This run uses the IHP SG13G2 PDK with a modified .lib file. The gates' delay, capacitance and power values were changed, so the results differ from those of the original IHP SG13G2. The other PDK files (.lef, .gds, wire RC) are unchanged.

$ cat src/rtl/ps2_host_tx_if.sv
// Command-byte handshake between a requester and the PS/2 host transmitter.
`timescale 1ns/1ps
interface ps2_host_tx_if;
  logic [7:0] tx_data;
  logic       tx_valid;
  logic       tx_ready;
  logic       busy;
  logic       tx_done;
  logic       tx_error;

  modport master (output tx_data, tx_valid, input tx_ready, busy, tx_done, tx_error);
  modport slave  (input tx_data, tx_valid, output tx_ready, busy, tx_done, tx_error);
endinterface

$ cat src/rtl/ps2_host_tx.sv
// PS/2 host-to-device command transmitter on open-drain CLK/DAT pull-low enables.
// Define PS2_TX_RETRY_EN to resend the latched byte once after a device NACK.
`timescale 1ns/1ps
module ps2_host_tx #(
  parameter int CLK_INHIBIT_CYCLES = 6000,
  parameter int REQ_SETUP_CYCLES   = 64,
  parameter int FILTER_LEN         = 8,
  parameter int TIMEOUT_CYCLES     = 1000000
) (
  input  logic         CLOCK_50,
  input  logic         rst_n,
  ps2_host_tx_if.slave bus,
  input  logic         ps2_clk_in,
  input  logic         ps2_dat_in,
  output logic         ps2_clk_oe,
  output logic         ps2_dat_oe
);

  localparam int CNT_MAX = (CLK_INHIBIT_CYCLES > REQ_SETUP_CYCLES) ? CLK_INHIBIT_CYCLES
                                                                   : REQ_SETUP_CYCLES;
  localparam int CW = $clog2(CNT_MAX + 1);
  localparam int TW = $clog2(TIMEOUT_CYCLES + 1);
  localparam logic [CW-1:0] INH_LAST = CW'(CLK_INHIBIT_CYCLES - 1);
  localparam logic [CW-1:0] REQ_LAST = CW'(REQ_SETUP_CYCLES - 1);
  localparam logic [TW-1:0] TMO_LAST = TW'(TIMEOUT_CYCLES - 1);

  typedef enum logic [2:0] {IDLE, INHIBIT, REQUEST, SEND, ACK, WAIT_IDLE} state_t;

  state_t          state;
  logic [CW-1:0]   cnt;
  logic [TW-1:0]   tmo;
  logic [3:0]      bit_idx;
  logic            ready;
  logic            done;
  logic            err;
  logic [10:0]     frame;
  logic [10:0]     reload_frame;
  logic            clk_s1, clk_s2, dat_s1, dat_s2;
  logic [FILTER_LEN-1:0] clk_sh;
  logic            clk_filt, clk_filt_prev;
  logic            fall, accept, tmo_hit, shift, ack_fall, reload;

  // Frame is sent LSB first: start, data[7:0], odd parity, stop.
  function automatic logic [10:0] build_frame(input logic [7:0] d);
    return {1'b1, ~^d, d, 1'b0};
  endfunction

  always_ff @(posedge CLOCK_50 or negedge rst_n) begin
    if (!rst_n) begin
      clk_s1        <= 1'b1;
      clk_s2        <= 1'b1;
      dat_s1        <= 1'b1;
      dat_s2        <= 1'b1;
      clk_sh        <= {FILTER_LEN{1'b1}};
      clk_filt      <= 1'b1;
      clk_filt_prev <= 1'b1;
    end else begin
      clk_s1        <= ps2_clk_in;
      clk_s2        <= clk_s1;
      dat_s1        <= ps2_dat_in;
      dat_s2        <= dat_s1;
      clk_sh        <= {clk_sh[FILTER_LEN-2:0], clk_s2};
      if (&clk_sh)
        clk_filt <= 1'b1;
      else if (~|clk_sh)
        clk_filt <= 1'b0;
      clk_filt_prev <= clk_filt;
    end
  end

  assign fall     = clk_filt_prev & ~clk_filt;
  assign accept   = bus.tx_valid & ready;
  assign tmo_hit  = (state inside {SEND, ACK, WAIT_IDLE}) && (tmo == TMO_LAST);
  assign shift    = (state == SEND) & fall & ~tmo_hit;
  assign ack_fall = (state == ACK) & fall & ~tmo_hit;

`ifdef PS2_TX_RETRY_EN
  logic       retried;
  logic [7:0] tx_byte;

  always_ff @(posedge CLOCK_50 or negedge rst_n) begin
    if (!rst_n)
      retried <= 1'b0;
    else if (accept)
      retried <= 1'b0;
    else if (reload)
      retried <= 1'b1;
  end

  always_ff @(posedge CLOCK_50) begin
    if (accept)
      tx_byte <= bus.tx_data;
  end

  assign reload       = ack_fall & dat_s2 & ~retried;
  assign reload_frame = build_frame(tx_byte);
`else
  assign reload       = 1'b0;
  assign reload_frame = 11'h7ff;
`endif

  always_ff @(posedge CLOCK_50) begin
    if (accept)
      frame <= build_frame(bus.tx_data);
    else if (reload)
      frame <= reload_frame;
    else if (shift)
      frame <= {1'b1, frame[10:1]};
  end

  always_ff @(posedge CLOCK_50 or negedge rst_n) begin
    if (!rst_n) begin
      state      <= IDLE;
      cnt        <= '0;
      tmo        <= '0;
      bit_idx    <= '0;
      ps2_clk_oe <= 1'b0;
      ps2_dat_oe <= 1'b0;
      ready      <= 1'b1;
      done       <= 1'b0;
      err        <= 1'b0;
    end else begin
      done <= 1'b0;
      err  <= 1'b0;
      if (state inside {SEND, ACK, WAIT_IDLE})
        tmo <= tmo + 1'b1;
      // A timeout abandons the transfer even if a clock fall arrives the same cycle.
      if (tmo_hit) begin
        state      <= IDLE;
        tmo        <= '0;
        bit_idx    <= '0;
        ps2_clk_oe <= 1'b0;
        ps2_dat_oe <= 1'b0;
        ready      <= 1'b1;
        err        <= 1'b1;
      end else begin
        case (state)
          IDLE: begin
            if (accept) begin
              state      <= INHIBIT;
              cnt        <= '0;
              ps2_clk_oe <= 1'b1;
              ps2_dat_oe <= 1'b0;
              ready      <= 1'b0;
            end
          end
          INHIBIT: begin
            if (cnt == INH_LAST) begin
              state      <= REQUEST;
              cnt        <= '0;
              ps2_dat_oe <= 1'b1;
            end else begin
              cnt <= cnt + 1'b1;
            end
          end
          REQUEST: begin
            if (cnt == REQ_LAST) begin
              state      <= SEND;
              cnt        <= '0;
              tmo        <= '0;
              bit_idx    <= '0;
              ps2_clk_oe <= 1'b0;
              ps2_dat_oe <= ~frame[0];
            end else begin
              cnt <= cnt + 1'b1;
            end
          end
          SEND: begin
            if (fall) begin
              bit_idx    <= bit_idx + 1'b1;
              ps2_dat_oe <= ~frame[1];
              if (bit_idx == 4'd9) begin
                state      <= ACK;
                ps2_dat_oe <= 1'b0;
              end
            end
          end
          ACK: begin
            if (fall) begin
              if (!dat_s2) begin
                state <= WAIT_IDLE;
              end else if (reload) begin
                state      <= INHIBIT;
                cnt        <= '0;
                ps2_clk_oe <= 1'b1;
              end else begin
                state <= IDLE;
                ready <= 1'b1;
                err   <= 1'b1;
              end
            end
          end
          WAIT_IDLE: begin
            if (clk_filt && dat_s2) begin
              state <= IDLE;
              ready <= 1'b1;
              done  <= 1'b1;
            end
          end
          default: state <= IDLE;
        endcase
      end
    end
  end

  assign bus.tx_ready = ready;
  assign bus.busy     = ~ready;
  assign bus.tx_done  = done;
  assign bus.tx_error = err;

endmodule

$ cat src/flat_wrapper.sv
// flat-port wrapper written by rule: the top's interface ports become plain ports
module ps2_host_tx_flat 
#(
  parameter int CLK_INHIBIT_CYCLES = 6000,
  parameter int REQ_SETUP_CYCLES   = 64,
  parameter int FILTER_LEN         = 8,
  parameter int TIMEOUT_CYCLES     = 1000000
)
  (CLOCK_50, rst_n, ps2_clk_in, ps2_dat_in, ps2_clk_oe, ps2_dat_oe, bus_tx_data, bus_tx_valid, bus_tx_ready, bus_busy, bus_tx_done, bus_tx_error);
  ps2_host_tx_if bus_i ();
  input  logic CLOCK_50;
  input  logic rst_n;
  input  logic ps2_clk_in;
  input  logic ps2_dat_in;
  output logic ps2_clk_oe;
  output logic ps2_dat_oe;
  input wire logic [$bits(bus_i.tx_data)-1:0] bus_tx_data;
  input wire logic [$bits(bus_i.tx_valid)-1:0] bus_tx_valid;
  output wire logic [$bits(bus_i.tx_ready)-1:0] bus_tx_ready;
  output wire logic [$bits(bus_i.busy)-1:0] bus_busy;
  output wire logic [$bits(bus_i.tx_done)-1:0] bus_tx_done;
  output wire logic [$bits(bus_i.tx_error)-1:0] bus_tx_error;
  assign bus_i.tx_data = bus_tx_data;
  assign bus_i.tx_valid = bus_tx_valid;
  assign bus_tx_ready = bus_i.tx_ready;
  assign bus_busy = bus_i.busy;
  assign bus_tx_done = bus_i.tx_done;
  assign bus_tx_error = bus_i.tx_error;
  ps2_host_tx #(.CLK_INHIBIT_CYCLES(CLK_INHIBIT_CYCLES), .REQ_SETUP_CYCLES(REQ_SETUP_CYCLES), .FILTER_LEN(FILTER_LEN), .TIMEOUT_CYCLES(TIMEOUT_CYCLES)) u_core (.CLOCK_50(CLOCK_50), .rst_n(rst_n), .bus(bus_i), .ps2_clk_in(ps2_clk_in), .ps2_dat_in(ps2_dat_in), .ps2_clk_oe(ps2_clk_oe), .ps2_dat_oe(ps2_dat_oe));
endmodule
$ cat config.mk
export PLATFORM = ihp-sg13g2
export DESIGN_NAME = ps2_host_tx_flat
export DESIGN_NICKNAME = d
export VERILOG_FILES = /design/src/rtl/ps2_host_tx_if.sv /design/src/rtl/ps2_host_tx.sv /design/src/flat_wrapper.sv
export SDC_FILE = /design/constraint.sdc
export NUM_CORES = 1
export LEC_CHECK = 0
export CELL_PAD_IN_SITES_DETAIL_PLACEMENT = 0
export CELL_PAD_IN_SITES_GLOBAL_PLACEMENT = 1
export CORE_UTILIZATION = 50
export DETAILED_ROUTE_END_ITERATION = 6
export DONT_BUFFER_PORTS = 1
export GPL_ROUTABILITY_DRIVEN = 0
export LIB_FILES = /design/modified/sg13g2_stdcell_typ_1p20V_25C.lib
export PLACE_DENSITY_LB_ADDON = 0.05
export SLEW_MARGIN = 20
export SYNTH_ARGS = -nofsm -noshare
export SYNTH_HDL_FRONTEND = slang
export SYNTH_SLANG_ARGS = --single-unit
$ cat constraint.sdc
create_clock -name CLOCK_50 -period 2.8 [get_ports CLOCK_50]
set_input_delay 0.14 -clock CLOCK_50 [delete_from_list [all_inputs] [get_ports CLOCK_50]]
set_output_delay 0.14 -clock CLOCK_50 [all_outputs]
set_load 0.02 [all_outputs]
$ cat ihp-sg13g2_excerpts/config.mk
# Excerpt of ihp-sg13g2/config.mk
# The design's config.mk overrides what is set with ?=.
export DONT_USE_CELLS += \
sg13g2_lgcp_1 \
sg13g2_sighold \
sg13g2_slgcp_1 \
sg13g2_dfrbp_2
export IO_PLACER_V ?= Metal2
export IO_PLACER_H ?= Metal3
export CORE_MARGIN ?= 17.5
export PLACE_DENSITY ?= 0.65
export MIN_ROUTING_LAYER    ?= Metal2
export MAX_ROUTING_LAYER    ?= Metal5
$ cat ihp-sg13g2_excerpts/tech.lef
# Excerpt of ihp-sg13g2/lef/sg13g2_tech.lef
LAYER Metal2
  TYPE ROUTING ;
  DIRECTION VERTICAL ;
  PITCH 0.48 ;
  WIDTH 0.20 ;
END Metal2
LAYER Metal3
  TYPE ROUTING ;
  DIRECTION HORIZONTAL ;
  PITCH 0.42 ;
  WIDTH 0.20 ;
END Metal3
LAYER Metal4
  TYPE ROUTING ;
  DIRECTION VERTICAL ;
  PITCH 0.48 ;
  WIDTH 0.20 ;
END Metal4
LAYER Metal5
  TYPE ROUTING ;
  DIRECTION HORIZONTAL ;
  PITCH 0.42 ;
  WIDTH 0.20 ;
END Metal5
# Excerpt of ihp-sg13g2/lef/sg13g2_stdcell.lef
SITE CoreSite
  CLASS CORE ;
  SIZE 0.48 BY 3.78 ;
END CoreSite
$ cat ihp-sg13g2_excerpts/setRC.tcl
# Excerpt of ihp-sg13g2/setRC.tcl
# kohm/um and pF/um, for estimates until the routed wires are extracted.
set_layer_rc -layer Metal2 -resistance 2.53519E-03 -capacitance 1.69121E-04
set_layer_rc -layer Metal3 -resistance 1.54329E-03 -capacitance 1.82832E-04
set_layer_rc -layer Metal4 -resistance 6.31424E-04 -capacitance 1.66454E-04
set_layer_rc -layer Metal5 -resistance 6.84051E-04 -capacitance 8.57431E-05
set_wire_rc -signal -resistance 2.07259E-03 -capacitance 1.73072E-04
set_wire_rc -clock -resistance 2.48603E-03 -capacitance 1.44812E-04
$ cat ihp-sg13g2_excerpts/modified/cells.lib
/* modified .lib (not the original values) */
/* Excerpt of the modified library that the flow read. It holds, for a selection of cell families,
   the type with the most total area after synthesis (run 1). Some cells of the worst setup path
   after synthesis (run 1) are included. Some of that path's arcs have their delay table, with only
   the index points near the path's slews and loads. Of an arc's conditions, only those that set its
   delay on the path are kept. The other tables are samples, cut to their first index points.
   Everything else is left out. */
/* /design/modified/sg13g2_stdcell_typ_1p20V_25C.lib (modified) */
library (sg13g2_stdcell_typ_1p20V_25C) {
  delay_model : table_lookup;
  capacitive_load_unit (1,pf);
  leakage_power_unit : "1pW";
  time_unit : "1ns";
  voltage_unit : "1V";
  input_threshold_pct_fall : 50;
  input_threshold_pct_rise : 50;
  nom_voltage : 1.2;
  output_threshold_pct_fall : 50;
  output_threshold_pct_rise : 50;
  slew_lower_threshold_pct_fall : 20;
  slew_lower_threshold_pct_rise : 20;
  slew_upper_threshold_pct_fall : 80;
  slew_upper_threshold_pct_rise : 80;
  power_lut_template (POWER_7x7ds1) {
    variable_1 : input_transition_time;
    variable_2 : total_output_net_capacitance;
  }
  lu_table_template (TIMING_DELAY_7x7ds1) {
    variable_1 : input_net_transition;
    variable_2 : total_output_net_capacitance;
  }
  power_lut_template (passive_POWER_7x1ds1) {
    variable_1 : input_transition_time;
  }
  cell (sg13g2_a21o_1) {
    area : 12.7008;
    pin (X) {
      direction : "output";
      function : "((A1*A2)+B1)";
      timing () {
        related_pin : "A2";
        timing_sense : positive_unate;
        timing_type : combinational;
        when : "!B1";
        cell_fall (TIMING_DELAY_7x7ds1) {
          index_1 ("0.0966, 0.174, 0.3294");
          index_2 ("0.001, 0.0234, 0.039");
          values ( \
            "0.109397, 0.163462, 0.19344", \
            "0.127449, 0.182656, 0.21288", \
            "0.154388, 0.212123, 0.242693" \
          );
        }
      }
    }
    pin (A1) {
      direction : "input";
      capacitance : 0.00301651;
      rise_capacitance : 0.00300808;
      fall_capacitance : 0.00302496;
    }
    pin (A2) {
      direction : "input";
      capacitance : 0.00311615;
      rise_capacitance : 0.00316504;
      fall_capacitance : 0.00306724;
    }
    pin (B1) {
      direction : "input";
      capacitance : 0.00292111;
      rise_capacitance : 0.00299252;
      fall_capacitance : 0.00284971;
    }
  }
  cell (sg13g2_a21oi_1) {
    area : 9.072;
    cell_leakage_power : 184.308;
    pin (Y) {
      direction : "output";
      function : "!((A1*A2)+B1)";
    }
    pin (A1) {
      direction : "input";
      capacitance : 0.00334545;
      rise_capacitance : 0.00331437;
      fall_capacitance : 0.00337653;
    }
    pin (A2) {
      direction : "input";
      capacitance : 0.00338493;
      rise_capacitance : 0.00343636;
      fall_capacitance : 0.00333351;
    }
    pin (B1) {
      direction : "input";
      capacitance : 0.0031949;
      rise_capacitance : 0.00327317;
      fall_capacitance : 0.00311665;
    }
  }
  cell (sg13g2_and2_1) {
    area : 9.072;
    cell_leakage_power : 185.774;
    pin (X) {
      direction : "output";
      function : "(A*B)";
      timing () {
        related_pin : "A";
        timing_sense : positive_unate;
        timing_type : combinational;
        cell_rise (TIMING_DELAY_7x7ds1) {
          index_1 ("0.0186, 0.0966");
          index_2 ("0.001, 0.0234");
          values ( \
            "0.0364636, 0.0742951", \
            "0.054168, 0.0925348" \
          );
        }
      }
    }
    pin (A) {
      direction : "input";
      capacitance : 0.00216118;
      rise_capacitance : 0.00216271;
      fall_capacitance : 0.00215963;
    }
    pin (B) {
      direction : "input";
      capacitance : 0.0021557;
      rise_capacitance : 0.00220107;
      fall_capacitance : 0.00211033;
    }
  }
  cell (sg13g2_buf_1) {
    area : 7.2576;
    cell_leakage_power : 168.785;
    pin (X) {
      direction : "output";
      function : "A";
    }
    pin (A) {
      direction : "input";
      capacitance : 0.00192388;
      rise_capacitance : 0.00194882;
      fall_capacitance : 0.00189894;
    }
  }
  cell (sg13g2_buf_16) {
    area : 45.36;
    pin (X) {
      direction : "output";
      function : "A";
      timing () {
        related_pin : "A";
        timing_sense : positive_unate;
        timing_type : combinational;
        cell_rise (TIMING_DELAY_7x7ds1) {
          index_1 ("0.0186, 0.0966, 0.174");
          index_2 ("0.001, 0.3744");
          values ( \
            "0.031343, 0.0727675", \
            "0.0524216, 0.0945146", \
            "0.0660946, 0.109316" \
          );
        }
      }
    }
    pin (A) {
      direction : "input";
      capacitance : 0.0144924;
      rise_capacitance : 0.0147354;
      fall_capacitance : 0.0142494;
    }
  }
  cell (sg13g2_dfrbpq_1) {
    area : 48.9888;
    cell_leakage_power : 694.302;
    pin (Q) {
      direction : "output";
      function : "IQ";
      timing () {
        related_pin : "CLK";
        timing_sense : non_unate;
        timing_type : rising_edge;
        cell_rise (TIMING_DELAY_7x7ds1) {
          index_1 ("0.0186, 0.0966, 0.174");
          index_2 ("0.001, 0.0234, 0.039");
          values ( \
            "0.10004, 0.141796, 0.169518", \
            "0.124085, 0.166209, 0.194006", \
            "0.140513, 0.18256, 0.210349" \
          );
        }
      }
    }
    pin (CLK) {
      direction : "input";
      capacitance : 0.00252041;
      rise_capacitance : 0.00270211;
      fall_capacitance : 0.00230842;
      internal_power () {
        rise_power (passive_POWER_7x1ds1) {
          index_1 ("0.0186, 0.0966, 0.174");
          values ( \
            "0.0129248, 0.0124728, 0.0125037" \
          );
        }
      }
    }
    pin (D) {
      direction : "input";
      capacitance : 0.00129185;
      rise_capacitance : 0.00128267;
      fall_capacitance : 0.00130105;
    }
    pin (RESET_B) {
      direction : "input";
      capacitance : 0.00462886;
      rise_capacitance : 0.0046379;
      fall_capacitance : 0.00462133;
    }
    ff (IQ,IQN) {
      clear : "RESET_B'";
      clocked_on : "CLK";
      next_state : "D";
    }
  }
  cell (sg13g2_inv_1) {
    area : 5.4432;
    cell_leakage_power : 81.2741;
    pin (Y) {
      direction : "output";
      function : "!(A)";
      timing () {
        related_pin : "A";
        timing_sense : negative_unate;
        timing_type : combinational;
        cell_rise (TIMING_DELAY_7x7ds1) {
          index_1 ("0.0186, 0.0966, 0.174");
          index_2 ("0.001, 0.0234");
          values ( \
            "0.0154235, 0.0636727", \
            "0.0298751, 0.0955342", \
            "0.0370945, 0.120773" \
          );
        }
      }
    }
    pin (A) {
      direction : "input";
      capacitance : 0.00306817;
      rise_capacitance : 0.00312354;
      fall_capacitance : 0.00301281;
    }
  }
  cell (sg13g2_mux2_1) {
    area : 18.144;
    cell_leakage_power : 312.851;
    pin (X) {
      direction : "output";
      function : "(!S*A0)+(S*A1)";
      timing () {
        related_pin : "A0";
        timing_sense : positive_unate;
        timing_type : combinational;
        cell_rise (TIMING_DELAY_7x7ds1) {
          index_1 ("0.0186, 0.0966, 0.174");
          index_2 ("0.001, 0.0234");
          values ( \
            "0.0466575, 0.0883638", \
            "0.0676308, 0.109534", \
            "0.081903, 0.124333" \
          );
        }
      }
    }
    pin (A0) {
      direction : "input";
      capacitance : 0.00216883;
      rise_capacitance : 0.00220195;
      fall_capacitance : 0.0021357;
    }
    pin (A1) {
      direction : "input";
      capacitance : 0.00225;
      rise_capacitance : 0.00228298;
      fall_capacitance : 0.00221701;
    }
    pin (S) {
      direction : "input";
      capacitance : 0.00393924;
      rise_capacitance : 0.00397534;
      fall_capacitance : 0.00390314;
    }
  }
  cell (sg13g2_nand2_1) {
    area : 7.2576;
    cell_leakage_power : 70.6837;
    pin (Y) {
      direction : "output";
      function : "!(A*B)";
    }
    pin (A) {
      direction : "input";
      capacitance : 0.00294365;
      rise_capacitance : 0.00298619;
      fall_capacitance : 0.0029011;
    }
    pin (B) {
      direction : "input";
      capacitance : 0.00303768;
      rise_capacitance : 0.00315795;
      fall_capacitance : 0.0029174;
    }
  }
  cell (sg13g2_nand3b_1) {
    area : 12.7008;
    pin (Y) {
      direction : "output";
      function : "!(!A_N*B*C)";
      timing () {
        related_pin : "B";
        timing_sense : negative_unate;
        timing_type : combinational;
        cell_fall (TIMING_DELAY_7x7ds1) {
          index_1 ("0.0186, 0.0966");
          index_2 ("0.001, 0.0234, 0.039");
          values ( \
            "0.0416113, 0.142391, 0.211451", \
            "0.0599606, 0.167195, 0.236598" \
          );
        }
      }
    }
    pin (A_N) {
      direction : "input";
      capacitance : 0.00226701;
      rise_capacitance : 0.00229757;
      fall_capacitance : 0.00223644;
    }
    pin (B) {
      direction : "input";
      capacitance : 0.00303255;
      rise_capacitance : 0.00314037;
      fall_capacitance : 0.00292473;
    }
    pin (C) {
      direction : "input";
      capacitance : 0.00304964;
      rise_capacitance : 0.00317337;
      fall_capacitance : 0.0029259;
    }
  }
  cell (sg13g2_nor2_1) {
    area : 7.2576;
    cell_leakage_power : 85.4112;
    pin (Y) {
      direction : "output";
      function : "!(A+B)";
      internal_power () {
        related_pin : "B";
        rise_power (POWER_7x7ds1) {
          index_1 ("0.0186, 0.0966");
          index_2 ("0.001, 0.0234, 0.039");
          values ( \
            "0.00180351, 0.00214083, 0.00214286", \
            "0.00173615, 0.00193633, 0.001965" \
          );
        }
      }
    }
    pin (A) {
      direction : "input";
      capacitance : 0.00343597;
      rise_capacitance : 0.00340376;
      fall_capacitance : 0.00346817;
    }
    pin (B) {
      direction : "input";
      capacitance : 0.00329854;
      rise_capacitance : 0.00338183;
      fall_capacitance : 0.00321523;
    }
  }
  cell (sg13g2_nor4_2) {
    area : 21.7728;
    pin (Y) {
      direction : "output";
      function : "!(A+B+C+D)";
      timing () {
        related_pin : "B";
        timing_sense : negative_unate;
        timing_type : combinational;
        cell_rise (TIMING_DELAY_7x7ds1) {
          index_1 ("0.0186, 0.0966");
          index_2 ("0.001, 0.0468, 0.078");
          values ( \
            "0.0617132, 0.221101, 0.328119", \
            "0.0764278, 0.236587, 0.343819" \
          );
        }
      }
    }
    pin (A) {
      direction : "input";
      capacitance : 0.00650753;
      rise_capacitance : 0.00643236;
      fall_capacitance : 0.0065827;
    }
    pin (B) {
      direction : "input";
      capacitance : 0.00646039;
      rise_capacitance : 0.00644079;
      fall_capacitance : 0.00647998;
    }
    pin (C) {
      direction : "input";
      capacitance : 0.00640943;
      rise_capacitance : 0.00644117;
      fall_capacitance : 0.00637769;
    }
    pin (D) {
      direction : "input";
      capacitance : 0.00625339;
      rise_capacitance : 0.00646211;
      fall_capacitance : 0.00604466;
    }
  }
  cell (sg13g2_o21ai_1) {
    area : 9.072;
    cell_leakage_power : 115.242;
    pin (Y) {
      direction : "output";
      function : "!((A1+A2)*B1)";
      timing () {
        related_pin : "A1";
        timing_sense : negative_unate;
        timing_type : combinational;
        cell_rise (TIMING_DELAY_7x7ds1) {
          index_1 ("0.0186, 0.0966, 0.174");
          index_2 ("0.001, 0.0234");
          values ( \
            "0.0340892, 0.11405", \
            "0.0486276, 0.130576", \
            "0.0580808, 0.14472" \
          );
        }
      }
    }
    pin (A1) {
      direction : "input";
      capacitance : 0.00367499;
      rise_capacitance : 0.00377596;
      fall_capacitance : 0.00357402;
    }
    pin (A2) {
      direction : "input";
      capacitance : 0.00364125;
      rise_capacitance : 0.00384502;
      fall_capacitance : 0.00343749;
    }
    pin (B1) {
      direction : "input";
      capacitance : 0.0034985;
      rise_capacitance : 0.00359659;
      fall_capacitance : 0.00340041;
    }
  }
  cell (sg13g2_or2_1) {
    area : 9.072;
    cell_leakage_power : 180.385;
    pin (X) {
      direction : "output";
      function : "(A+B)";
    }
    pin (A) {
      direction : "input";
      capacitance : 0.00249344;
      rise_capacitance : 0.00248389;
      fall_capacitance : 0.00250297;
    }
    pin (B) {
      direction : "input";
      capacitance : 0.00232009;
      rise_capacitance : 0.00237245;
      fall_capacitance : 0.00226772;
    }
  }
  cell (sg13g2_or3_1) {
    area : 12.7008;
    pin (X) {
      direction : "output";
      function : "(A+B+C)";
      timing () {
        related_pin : "B";
        timing_sense : positive_unate;
        timing_type : combinational;
        cell_fall (TIMING_DELAY_7x7ds1) {
          index_1 ("0.0186, 0.0966, 0.174");
          index_2 ("0.001, 0.0234, 0.039");
          values ( \
            "0.0819885, 0.12998, 0.154197", \
            "0.100014, 0.148177, 0.172655", \
            "0.113388, 0.162564, 0.187203" \
          );
        }
      }
    }
    pin (A) {
      direction : "input";
      capacitance : 0.00262017;
      rise_capacitance : 0.00263086;
      fall_capacitance : 0.0026095;
    }
    pin (B) {
      direction : "input";
      capacitance : 0.00255291;
      rise_capacitance : 0.00259002;
      fall_capacitance : 0.00251579;
    }
    pin (C) {
      direction : "input";
      capacitance : 0.00242711;
      rise_capacitance : 0.00252438;
      fall_capacitance : 0.00232985;
    }
  }
  cell (sg13g2_tiehi) {
    area : 7.2576;
    cell_leakage_power : 80.1312;
    pin (L_HI) {
      direction : "output";
      function : "1";
    }
  }
  cell (sg13g2_xor2_1) {
    area : 14.5152;
    cell_leakage_power : 288.315;
    pin (X) {
      direction : "output";
      function : "(A^B)";
      timing () {
        related_pin : "A";
        timing_sense : non_unate;
        timing_type : combinational;
        cell_rise (TIMING_DELAY_7x7ds1) {
          index_1 ("0.0186, 0.0966");
          index_2 ("0.001, 0.0234, 0.039");
          values ( \
            "0.046981, 0.152534, 0.224826", \
            "0.0698717, 0.179014, 0.251542" \
          );
        }
      }
      internal_power () {
        related_pin : "B";
        rise_power (POWER_7x7ds1) {
          index_1 ("0.0186, 0.0966, 0.174");
          index_2 ("0.001, 0.0234");
          values ( \
            "0.0104644, 0.00984779", \
            "0.00943816, 0.00935641", \
            "0.00920895, 0.00924014" \
          );
        }
      }
    }
    pin (A) {
      direction : "input";
      capacitance : 0.00620489;
      rise_capacitance : 0.00627874;
      fall_capacitance : 0.00613103;
    }
    pin (B) {
      direction : "input";
      capacitance : 0.00554646;
      rise_capacitance : 0.00563411;
      fall_capacitance : 0.00545881;
    }
  }
}
# results with the modified .lib
# After elaboration in Yosys (flattened, before gate mapping)
# Cells that the tools add are included.
[totals]
elab_cells = 117
out_inout_bits = 6
inputBits = 13
reg_bits = 70
[op_classes]
n_reduce_logical = 19
muxes = 49
bitwise_logic = 9
n_eq_ne = 19
n_addsub = 3
[ops]
columns = ["cell", "n"]
rows = [
  ["$mux W20", 4],
  ["$mux W13", 3],
  ["$pmux W13 S3", 1],
  ["$mux W3", 9],
  ["$mux W1", 22],
  ["$add A20 B1 Y20 const B", 1],
  ["$eq A20 B20 Y1 const B", 1],
  ["$ne A3 B1 Y1 const B", 6],
  ["$pmux W3 S6", 1],
  ["$add A13 B1 Y13 const B", 1],
  ["$eq A13 B13 Y1 const B", 1],
  ["$eq A13 B6 Y1 const B", 1],
  ["$mux W4", 3],
  ["$reduce_bool A3 Y1", 4],
  ["$mux W11", 1],
  ["$mux W10", 1],
  ["$reduce_and A5 Y1", 2],
  ["$reduce_and A3 Y1", 3],
  ["$pmux W4 S2", 1],
  ["$reduce_and A8 Y1", 1],
  ["$reduce_or A8 Y1", 1],
  ["$reduce_xnor A8 Y1", 1],
  ["$reduce_and A7 Y1", 1],
  ["$eq A3 B2 Y1 const B", 2],
  ["16 further kinds", 27],
]

# Longest topological paths before layout
# Gate-level depths: netlist (run 1).
[logic_depth]
ltp_word = 7
mapped_depth = 9
ltp_nobuf = 6

# Worst setup path before layout (run 1)
# OpenSTA, ideal clock, no wires.
[synth_timing]
path_type = "register -> register"
start = "reg u_core.state[1]"
end = "reg u_core.tmo[19]"
stages_incl_launch_ff = 9
arrival_time_ns = 0.837
t_required_ns = 2.723
path_slack_ns = 1.886
setup_ns = 0.077
period_less_slack_ns = 0.914
path_cell_list = "dfrbpq_1 buf_16 nand3b_1 a21o_1 buf_4 nor4_2 nand4_1 or3_1 a21oi_1"
[synth_between]
elab_chain_len = 6
[synth_rtl]
columns = ["element", "line_no", "rtl"]
rows = [
  ["start: declaration", "ps2_host_tx.sv:29", "state_t state;"],
  ["start signal: assignment", "ps2_host_tx.sv:113", "state <= IDLE;"],
  ["start signal: assignment", "ps2_host_tx.sv:129", "state <= IDLE;"],
  ["start signal: assignment", "ps2_host_tx.sv:140", "state <= INHIBIT;"],
  ["$eq A3 B2 Y1 / $eq A3 B3 Y1 (equally long branches)", "ps2_host_tx.sv:73, ps2_host_tx.sv:125", ""],
  ["$reduce_bool A3 Y1", "ps2_host_tx.sv:73, ps2_host_tx.sv:125", ""],
  ["$mux W20", "ps2_host_tx.sv:125", "if (state inside {SEND, ACK, WAIT_IDLE})"],
  ["$mux W20", "ps2_host_tx.sv:157", "if (cnt == REQ_LAST) begin"],
  ["$mux W20", "ps2_host_tx.sv:137", "case (state)"],
  ["$mux W20 *", "ps2_host_tx.sv:128", "if (tmo_hit) begin"],
  ["end signal: assignment", "ps2_host_tx.sv:126", "tmo <= tmo + 1'b1;"],
  ["end: declaration", "ps2_host_tx.sv:31", "logic [TW-1:0] tmo;"],
]
# Every way passes the cells marked *; elsewhere a longest branch is shown, timed or not.
# A chain may end at the register's enable or synchronous reset.

# Worst setup path in the final report (run 1)
[layout_timing]
start = "reg u_core.state[2]"
end = "reg u_core.bit_idx[2]"
[layout_between]
elab_chain_len = 5
[layout_rtl]
columns = ["element", "line_no", "rtl"]
rows = [
  ["$eq A3 B2 Y1 / $eq A3 B3 Y1 (equally long branches)", "ps2_host_tx.sv:73, ps2_host_tx.sv:137", ""],
  ["$reduce_bool A3 Y1", "ps2_host_tx.sv:73", "assign tmo_hit = (state inside {SEND, ACK, WAIT_IDLE}) && (tmo == TMO_LAST);"],
  ["$logic_and A1 B1 Y1", "ps2_host_tx.sv:73", ""],
  ["$ne A3 B1 Y1 (no line) / $reduce_bool A3 Y1 (equally long branches)", "-", ""],
  ["$reduce_and A3 Y1 (no line)", "-", ""],
  ["end signal: assignment", "ps2_host_tx.sv:170", "bit_idx <= bit_idx + 1'b1;"],
  ["end: declaration", "ps2_host_tx.sv:32", "logic [3:0] bit_idx;"],
]
# Parallel ways exist; a longest one is shown, timed or not.

# Use of the excerpt's cells after synthesis (run 1)
[synth_cells_by_type]
columns = ["lib_cell", "n", "total_area_um2"]
rows = [
  ["dfrbpq_1", 69, 3380.2],
  ["nor2_1", 48, 348.4],
  ["xor2_1", 19, 275.8],
  ["nand2_1", 33, 239.5],
  ["a21oi_1", 24, 217.7],
  ["o21ai_1", 24, 217.7],
  ["inv_1", 19, 103.4],
  ["a21o_1", 7, 88.9],
  ["buf_1", 12, 87.1],
  ["and2_1", 9, 81.6],
  ["nor4_2", 3, 65.3],
  ["buf_16", 1, 45.4],
  ["or2_1", 4, 36.3],
  ["or3_1", 2, 25.4],
  ["mux2_1", 1, 18.1],
  ["nand3b_1", 1, 12.7],
  ["tiehi", 1, 7.3],
  ["types not in the excerpt (14)", 93, 1017.5],
  ["total", 370, 6268.3],
]

# Worst setup path after synthesis (run 1), arc by arc
# OpenSTA, ideal clock, no wires.
[synth_path_start]
path_type = "register -> register"
launch_clock_arrival_ns = 0.0000
[synth_path_arcs]
columns = ["lib_cell", "pins", "edges", "input_slew_ns", "output_load_pF", "cell_delay_ns", "t_out_ns"]
rows = [
  ["dfrbpq_1", "CLK to Q", "rise to rise", 0.0000, 0.0147, 0.1199, 0.1199],
  ["buf_16", "A to X", "rise to rise", 0.0447, 0.0266, 0.0412, 0.1611],
  ["nand3b_1", "B to Y", "rise to fall", 0.0122, 0.0154, 0.1045, 0.2656],
  ["a21o_1", "A2 to X", "fall to fall", 0.1123, 0.0030, 0.1179, 0.3836],
  ["buf_4", "A to X", "fall to fall", 0.0237, 0.0334, 0.0489, 0.4325],
  ["nor4_2", "B to Y", "fall to rise", 0.0224, 0.0032, 0.0700, 0.5025],
  ["nand4_1", "D to Y", "rise to fall", 0.0634, 0.0173, 0.1693, 0.6718],
  ["or3_1", "B to X", "fall to fall", 0.1643, 0.0033, 0.1168, 0.7886],
  ["a21oi_1", "A2 to Y", "fall to rise", 0.0238, 0.0013, 0.0485, 0.8372],
]
[synth_path_end]
arrival_time_ns = 0.8372
t_required_ns = 2.7232
path_slack_ns = 1.8860

# results with the modified .lib
==> results of run 1 <==
==> cell type report <==
type,count,area (um2)
fillers,662,5480
flip-flops and latches,69,3380
multi-input cells,265,2610
clock buffers,17,392
repair buffers,13,112
inverters,19,103
tie cells,10,72.6
clock inverters,11,59.9
==> worst min path at each step <==
| stage | end | cells past startpoint |
|---|---|---|
| 6_report | u_core.tmo[5] | 0 |
| 5_1_grt | u_core.tmo[11] | 0 |
| 4_1_cts | u_core.clk_s1 | 1 |
| 3_5_place_dp | u_core.dat_s2 | 0 |
| 3_3_place_gp | u_core.dat_s2 | 0 |
| 2_1_floorplan | u_core.clk_s2 | 0 |
==> layout by cell type, fill, tap and decap left out, drive strengths merged, types with 12 or more instances in the layout <==
cell	Yosys	routed
buf	16	28
nand4	13	13
nand2b	13	13
nor3	12	12
nor2	48	48
o21ai	24	24
xor2	19	19
xnor2	15	15
a21oi	24	24
dfrbpq	69	69
inv	19	30
nand2	33	33
==> through the flow <==
step | std cells | setup WS [ps] | cell area [um2] | power [W] | hold WS, ps
floorplan | 379 | 1890 | 6330 | 0.00163 | 116
global placement | 374 | 1740 | 6240 | 0.00163 | 117
detailed placement | 374 | 1700 | 6240 | 0.00163 | 117
CTS | 402 | 1700 | 6700 | 0.00247 | 5.14
global route | 404 | 1600 | 6730 | 0.00253 | 39.1
finish | 404 | 1700 | 6730 | 0.00246 | 45.3
==> state kept, by name (all words and copies together) (netlist names), 3 cells and up <==
signal          cells
u_core.clk_sh       8
u_core.tmo         20
u_core.state        3
u_core.cnt         13
u_core.bit_idx      4
u_core.frame       10
==> logic make-up (layout without fill, tap and decap cells) <==
logic type,count (synthesis),after routing
xor+xnor,34,34
buf+inv,35,60
simple gates,163,163
flops,69,69
compound gates,67,67
other cells,1,10
mux,1,1
==> where the power goes <==
part | switching [W] | internal [W] | total [W]
Combinational | 0.0000204 | 0.0000224 | 0.0000429
Clock | 0.000261 | 0.000565 | 0.000826
Sequential | 0.0000124 | 0.00158 | 0.00159
==> critical path, stage by stage (launching register included) <==
cell and delay, ps:
dfrbpq_1 120, buf_1 80, nand3b_1 150, a21o_1 200, nor4_2 100, buf_1 100, buf_1 90, o21ai_1 80
a21oi_1 70, o21ai_1 30
==> cells in the mapped netlist, drive strengths merged (5+ instances only) <==
library cell,n
nand4,13
nand2,33
nand3,11
dfrbpq,69
nor4,7
o21ai,24
and2,9
nor3,12
a21oi,24
inv,19
xor2,19
buf,16
xnor2,15
nor2b,5
a21o,7
nor2,48
a22oi,11
nand2b,13
==> per-layer routing <==
metal / vias to the layer above / track usage, % / part of all wire [%]
Metal5: - / 0 / 0.055
Metal4: 2 / 0 / 0.91
Metal3: 20 / 10.1 / 45
Metal2: 1105 / 15.4 / 54
Metal1: 1354 / - / -
==> summary.txt, run 1 <==
Detailed routing
  • DRC violations left: 0
  • First-pass DRT Iterations: 4
  • Vias per Instance: 6.14
  • WL final: 9010 um
  • Metal4 WL post-DR: 82 um
  • Routed wl Metal3: 4030 um
  • Avg WL per Cell: 22.3 um
  • Vias: 2481
  • Iter 0 DRT Violations: 137
  • Metal2 WL: 4890 um
  • Final ANT Viol Nets: 0

Power and ir drop
  • Power Density: 365 nW/um2
  • VDD IR max: 0.00513 V
  • Lkg Pwr: 515 nW

Synth
  • Mapped Cells: 370
  • YS warnings: 1
  • Avg Cell Area, Syn: 16.9 um2
  • Compound-cell area share of the yosys netlist: 10.5%
  • Sequential share of the synthesized area: 53.9%
  • Simple-Gate Fraction of Synth Area: 22.9%
  • Synth area leaders: dfrbpq_1 (54%), nor2_1 (5.6%), xor2_1 (4.4%)
  • Main combinational cell family by area after synthesis: simple AND/OR/NAND/NOR gates
  • #FFs+latches synth: 69
  • Top FF cell, synth: dfrbpq_1
  • Count of different cell masters after synthesis: 31
  • Top-area cell type share of the netlist area: 53.9%
  • XOR/XNOR share of the synthesized area: 7.87%
  • Synth area leader: dfrbpq_1
  • Mux cell area share after synthesis: 0.289%
  • Cell Area, Synth: 6270 um2

Floorplan
  • Die area: 21600 um2
  • Std-Cell Rows: 29
  • Die X: 147 um
  • Die height: 147 um
  • Initial Util: 51.4%
  • Tap cell count: 0
  • Floorplan core area: 12200 um2
  • Num ports: 19

STA
  • Max Transition Viols Final: 0
  • Final min period: 1100 ps
  • # setup viols final: 0
  • Tcrit/Tclk final: 39.3%
  • Max-fanout violation count: 1
  • Clk_skew: 5.23 ps
  • TNS Setup: 0 ps
  • Hold Vio Cnt, Final: 0
  • Tightest Pin Transition: 257 ps
  • RSZ-0062 raised after global routing: false
  • Fmax: 909 MHz
  • Slew HR: 89.7%

Setup path
  • R2r startpoint: u_core.state[2]
  • Crit path DAT: 1190 ps
  • CP Launch Type: register
  • Req. time, crit path: 2890 ps
  • CP Max Fanout: 8
  • R2R setup slack: 1700 ps
  • Kind of critical path: reg -> reg
  • Crit path to: u_core.bit_idx[2]
  • Critical path startpoint: u_core.state[2]
  • R2R depth: 9
  • RR Endpoint: u_core.bit_idx[2]
  • Crit. End Element: register

Outcome
  • Failing checks: max-fanout violations
  • Status: finished, violations left

Cells and area
  • Final #Nets: 408
  • Share of layout cells above drive strength 1: 4.95%
  • Final core utilization: 55.1%
  • ANT cells: 0
  • Area delta synth->final: 7.32%

Place
  • I/O Buffers: 0
  • Post-DP HPWL: 6280 um

Clocking
  • CTS tree: done
  • Clk buf depth: 2
  • Latest clock arrival within the worst-skew pair: 160 ps
  • Root Buffer Master: buf_4
  • Hold buffers post-CTS: 0
  • CTS H-tree depth: 4
  • Post-CTS Setup Inserts: 0
  • Num CTS Buffers: 17
  • CTS resizes: 0
  • Reg clk slew, reported paths: 20 ps
  • CTS sink cnt: 69

Global routing
  • Vias in the first global route: 2611
  • Largest net degree at the start of global routing: 60
  • First-pass GRT wire length: 15300 um
  • Overall global routing resource usage: 6.23%
  • Remaining global-route overflow: 0
  • Initial antenna violation count: 0

Job
  • Max Cap Violations: 0

Hold path
  • Worst min-delay path class: in -> async
No activity file was read; power rests on OpenSTA's default activity.
==> inputs of run 2 (changes only) <==
ABC_AREA = 1   (was unset)
CORE_UTILIZATION = 45   (was 50)
clock period = 0.9 ns   (was 2.8 ns; I/O delays follow)
# results with the modified .lib
==> summary.txt, run 2 <==
Floorplan
  • Floorplan core area: 13000 um2
  • Initial Util: 46.0%
  • Die area: 22600 um2
  • Num ports: 19
  • Tap cell count: 0
  • Die height: 150 um
  • Std-Cell Rows: 30
  • Die X: 150 um

Clocking
  • Reg clk slew, reported paths: 20 ps
  • CTS sink cnt: 69
  • Num CTS Buffers: 17
  • Latest clock arrival within the worst-skew pair: 160 ps
  • CTS H-tree depth: 4
  • Root Buffer Master: buf_4
  • CTS tree: done
  • Clk buf depth: 2

STA
  • TNS Setup: -2.15 ps
  • Final min period: 902 ps
  • Clk_skew: 5.73 ps
  • RSZ-0062 raised after global routing: true
  • Max Transition Viols Final: 0
  • Slew HR: 94.1%
  • Tightest Pin Transition: 148 ps
  • Tcrit/Tclk final: 100%
  • Hold Vio Cnt, Final: 0
  • Fmax: 1110 MHz
  • # setup viols final: 1
  • Setup ws final: -2.15 ps
  • Max-fanout violation count: 1

Setup path
  • R2R setup slack: -2 ps
  • CP peak stage delay: 120 ps
  • CP max-delay cell: dfrbpq_2
  • CP Max Fanout: 3
  • CP Launch Type: register
  • Crit. End Element: register
  • Req. time, crit path: 990 ps
  • CP most frequent cell: nor2_2
  • RR Endpoint: u_core.state[1]
  • Kind of critical path: reg -> reg
  • R2r startpoint: u_core.state[0]
  • Crit-path cells: inv_4 -> nor3_2 -> nor2b_2 -> nor3_2 -> nand3_1 -> buf_2 -> nor2_2 -> nand2_2 -> nor2_2 -> nor2b_2 -> nand3_1 -> nor2_2 -> nor2_2 -> nand3_1 -> buf_1 -> buf_2 -> nor2_2 -> nor2_1
  • Crit path DAT: 990 ps
  • R2R depth: 18

Hold path
  • Worst min-delay path class: in -> reg
  • Hold endpoint: u_core.ps2_clk_oe
  • Hold_sp: bus_tx_valid
  • Hold Path Stages: 5

Detailed routing
  • WL final: 10300 um
  • Metal4 WL post-DR: 218 um
  • Iter 0 DRT Violations: 115
  • First-pass DRT Iterations: 4
  • Final ANT Viol Nets: 0
  • Vias per Instance: 5.60
  • Uppermost layer routed: Metal4
  • Vias: 2863
  • Routed wl Metal3: 4730 um
  • Metal2 WL: 5360 um
  • DRC violations left: 0
  • Avg WL per Cell: 20.2 um

Power and ir drop
  • Comb pwr share: 21.5%
  • VDD IR max: 0.0150 V
  • Clk pwr share: 23.2%
  • Flop pwr share: 55.3%
  • Power Density: 1510 nW/um2
  • Net Switching: 0.00252 W
  • Lkg Pwr: 520 nW
  • Internal: 0.00881 W
  • Sw Ratio: 22.2%

Synth
  • Top FF cell, synth: dfrbpq_1
  • Cell Area, Synth: 5990 um2
  • #FFs+latches synth: 69
  • Sequential share of the synthesized area: 56.5%
  • Top-area cell type share of the netlist area: 56.5%
  • Synth area leader: dfrbpq_1
  • Count leader, synth: nor2_1
  • Mapped Cells: 383
  • Synth area leaders: dfrbpq_1 (56%), nor2_1 (8.5%), inv_1 (5.5%)
  • YS warnings: 1
  • Post-synth top cells: nor2_1 (70), dfrbpq_1 (69), inv_1 (60)
  • Avg Cell Area, Syn: 15.6 um2
  • Count of different cell masters after synthesis: 30

Global routing
  • Vias in the first global route: 2910
  • Remaining global-route overflow: 0
  • Initial antenna violation count: 0
  • Overall global routing resource usage: 6.43%
  • Largest net degree at the start of global routing: 50
  • First-pass GRT wire length: 16400 um

Cells and area
  • Final #Nets: 515
  • Share of layout cells above drive strength 1: 18.6%
  • Post-Layout Cell Count: 511
  • ANT cells: 0
  • Max FFs per register: 20
  • # fillers: 732
  • Largest reg by FF count: u_core.tmo
  • Final core utilization: 57.7%
  • Highest-count cells in the layout ignoring fill and taps: dfrbpq_1 (66), buf_1 (63), inv_1 (59)
  • Top Registers: u_core.tmo: 20 flops, u_core.cnt: 13 flops, u_core.frame: 10 flops
  • Area delta synth->final: 25.3%
  • Most common cell after layout, fill and taps aside: dfrbpq_1

Outcome
  • Failing checks: max-fanout violations, negative setup slack
  • Status: finished, violations left

Place
  • I/O Buffers: 0
  • Cells after DPL: 443
  • Post-DP HPWL: 6980 um

Job
  • Max Cap Violations: 0
## run 2: cell count changes after synthesis, sizes merged, moves of 12 or more
cell | before | now
nor3 | 12 | 39
a21oi | 24 | 8
xor2 | 19 | 1
nand2b | 13 | 1
buf | 16 | 2
inv | 19 | 63
nor2 | 48 | 73
## run 2: logic make-up (layout without fill, tap and decap cells)
group / count (synthesis) / after routing / synth area share, %
flip-flops: 69 / 69 / 56.5
AO/OA/AOI/OAI: 42 / 42 / 6.72
buffers and inverters: 65 / 184 / 6.18
AND/OR/NAND/NOR: 197 / 197 / 28.3
other: 1 / 10 / 0.121
XOR/XNOR: 9 / 9 / 2.18
## run 2: how the worst max path moves through the flow
stage	start	endpoint	depth (start not counted)
global route	u_core.tmo[17]	u_core.frame[7]	15
finish	u_core.state[0]	u_core.state[1]	18
CTS	u_core.state[0]	u_core.state[0]	16
detailed placement	u_core.cnt[1]	u_core.bit_idx[1]	15
global placement	u_core.cnt[1]	u_core.bit_idx[1]	15
floorplan	u_core.state[0]	u_core.tmo[19]	12
## run 2: per-layer routing
layer / GRT usage, % / vias up
Metal1: - / 1534
Metal2: 15.2 / 1287
Metal3: 10.9 / 42
Metal4: 0 / 0
Metal5: 0 / -
## run 2: layout make-up
class | instances | area [um2] | share of cell area (%)
clock buffer | 19 | 410 | 5.47
clock inverter | 9 | 49.0 | 0.653
inverter | 63 | 381 | 5.08
multi-input combinational | 248 | 2360 | 31.4
sequential | 69 | 3390 | 45.1
tie | 10 | 72.6 | 0.968
timing repair buffer | 93 | 846 | 11.3
## run 2: critical path: cells and delay by family (launching register included)
kind	cells	cell delay, ps
buffers and inverters	4	150
DFF	1	120
and+or+nand+nor	14	560
## run 2: timing repair
action / CTS / global route
gates resized for setup: 5 / 51
setup endpoints to repair: 5 / 40
hold buffers: 12 / 0
endpoints found under the hold margin: 59 / 0
setup buffers: 3 / 16
pin swaps: 2 / 12
## run 2: power groups by stage
stage               Sequential, W  Clock, W  Combinational [W]
floorplan                 0.00622         0            0.00135
global placement          0.00627         0            0.00199
detailed placement        0.00628         0            0.00197
CTS                       0.00625   0.00267            0.00212
global route              0.00631   0.00280            0.00274
finish                    0.00626   0.00263            0.00243
## run 2: metrics by stage
| step | hold WS (ps) | setup slack, ps | cell area [um2] | power [W] |
|---|---|---|---|---|
| final | 84.9 | -2.15 | 7500 | 0.0113 |
| after global routing | 88.2 | -71.6 | 7500 | 0.0119 |
| after CTS | 70.8 | 2.83 | 7130 | 0.0111 |
| after detailed placement | 81.8 | -16.9 | 6430 | 0.00825 |
| after global placement | 79.9 | -0.124 | 6430 | 0.00825 |
| after floorplan | 78.6 | -104 | 6060 | 0.00757 |
==> inputs of run 3 (changes only) <==
--- a/config.mk
+++ b/config.mk
@@ -8,3 +8,3 @@
 export ABC_AREA = 1
-export CELL_PAD_IN_SITES_DETAIL_PLACEMENT = 0
+export CELL_PAD_IN_SITES_DETAIL_PLACEMENT = 1
 export CELL_PAD_IN_SITES_GLOBAL_PLACEMENT = 1
--- a/constraint.sdc
+++ b/constraint.sdc
@@ -3,2 +3,2 @@
 set_output_delay 0.045 -clock CLOCK_50 [all_outputs]
-set_load 0.02 [all_outputs]
+set_load 0.1 [all_outputs]
# results with the modified .lib
==> summary.txt, run 3 (same netlist as run 2, synthesis figures left out) <==
Outcome
  • Status: finished, violations left
  • Failing checks: max-fanout violations, negative setup slack

Clocking
  • Reg clk slew, reported paths: 20 ps
  • CTS sink cnt: 69
  • Clk buf depth: 2
  • Num CTS Buffers: 17
  • CTS tree: done
  • CTS H-tree depth: 4
  • Latest clock arrival within the worst-skew pair: 160 ps
  • Root Buffer Master: buf_4

Cells and area
  • Top Registers: u_core.tmo: 20 flops, u_core.cnt: 13 flops, u_core.frame: 10 flops
  • Highest-count cells in the layout ignoring fill and taps: buf_1 (88), dfrbpq_1 (65), inv_1 (60)
  • Share of layout cells above drive strength 1: 18.4%
  • Area delta synth->final: 28.8%
  • # fillers: 868
  • Max FFs per register: 20
  • Most common cell after layout, fill and taps aside: buf_1
  • Post-Layout Cell Count: 539
  • Final #Nets: 543
  • ANT cells: 0
  • Largest reg by FF count: u_core.tmo

Detailed routing
  • Iter 0 DRT Violations: 143
  • First-pass DRT Iterations: 4
  • WL final: 11800 um
  • Vias per Instance: 5.47
  • Vias: 2949
  • Avg WL per Cell: 21.9 um
  • DRC violations left: 0
  • Final ANT Viol Nets: 0

Global routing
  • Remaining global-route overflow: 0
  • Largest net degree at the start of global routing: 40
  • Overall global routing resource usage: 7.44%
  • Initial antenna violation count: 0
  • Vias in the first global route: 3116
  • First-pass GRT wire length: 18800 um

Setup path
  • Crit. End Element: register
  • Req. time, crit path: 980 ps
  • Kind of critical path: reg -> reg
  • CP Max Fanout: 4
  • CP Launch Type: register
  • Crit path DAT: 1060 ps
  • R2R depth: 16

Job
  • Max Cap Violations: 0

STA
  • Final min period: 977 ps
  • Hold Vio Cnt, Final: 0
  • Tightest Pin Transition: 266 ps
  • Slew HR: 89.4%
  • Tcrit/Tclk final: 109%
  • # setup viols final: 14
  • Clk_skew: 6.19 ps
  • Max-fanout violation count: 1
  • Setup ws final: -76.9 ps
  • Final Hold Slack: 88.8 ps
  • RSZ-0062 raised after global routing: true
  • Fmax: 1020 MHz
  • Max Transition Viols Final: 0

Place
  • I/O Buffers: 0
  • Cells after DPL: 449
  • Post-DP HPWL: 7810 um

Power and ir drop
  • Clk pwr share: 22.4%
  • Lkg Pwr: 438 nW
  • VDD IR max: 0.0226 V
  • Net Switching: 0.00287 W
  • Sw Ratio: 24.1%
  • Power Density: 1550 nW/um2
  • Flop pwr share: 52.3%
  • Comb pwr share: 25.3%
  • Internal: 0.00905 W

Floorplan
  • Die height: 150 um
  • Num ports: 19
  • Tap cell count: 0
  • Initial Util: 46.0%
  • Die area: 22600 um2
  • Floorplan core area: 13000 um2
  • Die X: 150 um
  • Std-Cell Rows: 30

Hold path
  • Hold Path Stages: 5
  • Worst min-delay path class: in -> reg
==> run 3: changes by cell type in the layout (fill, tap and decap cells not counted), sizes merged <==
cell  previous run  this run
buf            100       129
inv             72        71
==> run 3: stage by stage <==
| step | power, W | util, % | TNS (ps) | worst slack, ps | area, um2 |
|---|---|---|---|---|---|
| 2_1_floorplan | 0.00784 | - | -1490 | -106 | 6090 |
| 3_3_place_gp | 0.00857 | 50.0 | -260 | -40.8 | 6510 |
| 3_5_place_dp | 0.00865 | 50.0 | -416 | -46.3 | 6510 |
| 4_1_cts | 0.0117 | 56.8 | -90.3 | -21.9 | 7390 |
| 5_1_grt | 0.0125 | 59.3 | -3010 | -175 | 7710 |
| 6_report | 0.0119 | 59.3 | -571 | -76.9 | 7710 |
==> run 3: worst paths after layout <==
path | slack [ps] | endpoint | startpoint
max | -80 | u_core.state[2] | u_core.state[1]
min | 90 | u_core.ps2_clk_oe | bus_tx_valid
max reg2reg | -80 | u_core.state[2] | u_core.state[1]
min reg2reg | 120 | u_core.dat_s2 | u_core.dat_s1
max in group asynchronous | 480 | u_core.tmo[17] | rst_n
min in group asynchronous | 240 | u_core.tmo[19] | rst_n
==> run 3: worst max-delay path, stage by stage (launching register included) <==
cell and delay [ps]:
dfrbpq_2 120, inv_4 30, nor3_2 70, nor2b_2 30, nor3_2 40, nand3_1 60, buf_1 50, nor2_2 40
nand2_2 40, nor2_2 50, nor2b_2 30, buf_2 40, a21oi_2 90, buf_1 50, nand3_1 50, buf_2 50
o21ai_1 50
==> run 3: repair_timing <==
item,in CTS,in global routing
pin swaps,15,17
endpoints found under the hold margin,49,0
setup endpoints to repair,19,48
setup buffers,26,19
hold buffers,12,0
gates resized for setup,10,38
==> run 3: cell type report <==
type / count / area [um2] / share of cell area (%)
clock buffer: 20 / 419 / 5.43
clock inverter: 8 / 43.5 / 0.565
inverter: 63 / 385 / 4.99
sequential: 69 / 3390 / 43.9
multi-input combinational: 248 / 2370 / 30.7
timing repair buffer: 121 / 1040 / 13.5
tie: 10 / 72.6 / 0.941
==> run 3: power groups by stage <==
stage	Clock, W	Sequential (W)	Combinational (W)
final	0.00267	0.00624	0.00302
after global routing	0.00284	0.00630	0.00334
after CTS	0.00271	0.00624	0.00271
after detailed placement	0	0.00626	0.00239
after global placement	0	0.00624	0.00232
after floorplan	0	0.00640	0.00144
==> run 3: layer usage <==
| metal | track usage (%) | wire (um) | vias to the layer above |
|---|---|---|---|
| Metal5 | 0 | 0 | - |
| Metal4 | 0.143 | 203 | 0 |
| Metal3 | 10.8 | 4780 | 37 |
| Metal2 | 19.8 | 6840 | 1317 |
| Metal1 | - | - | 1595 |
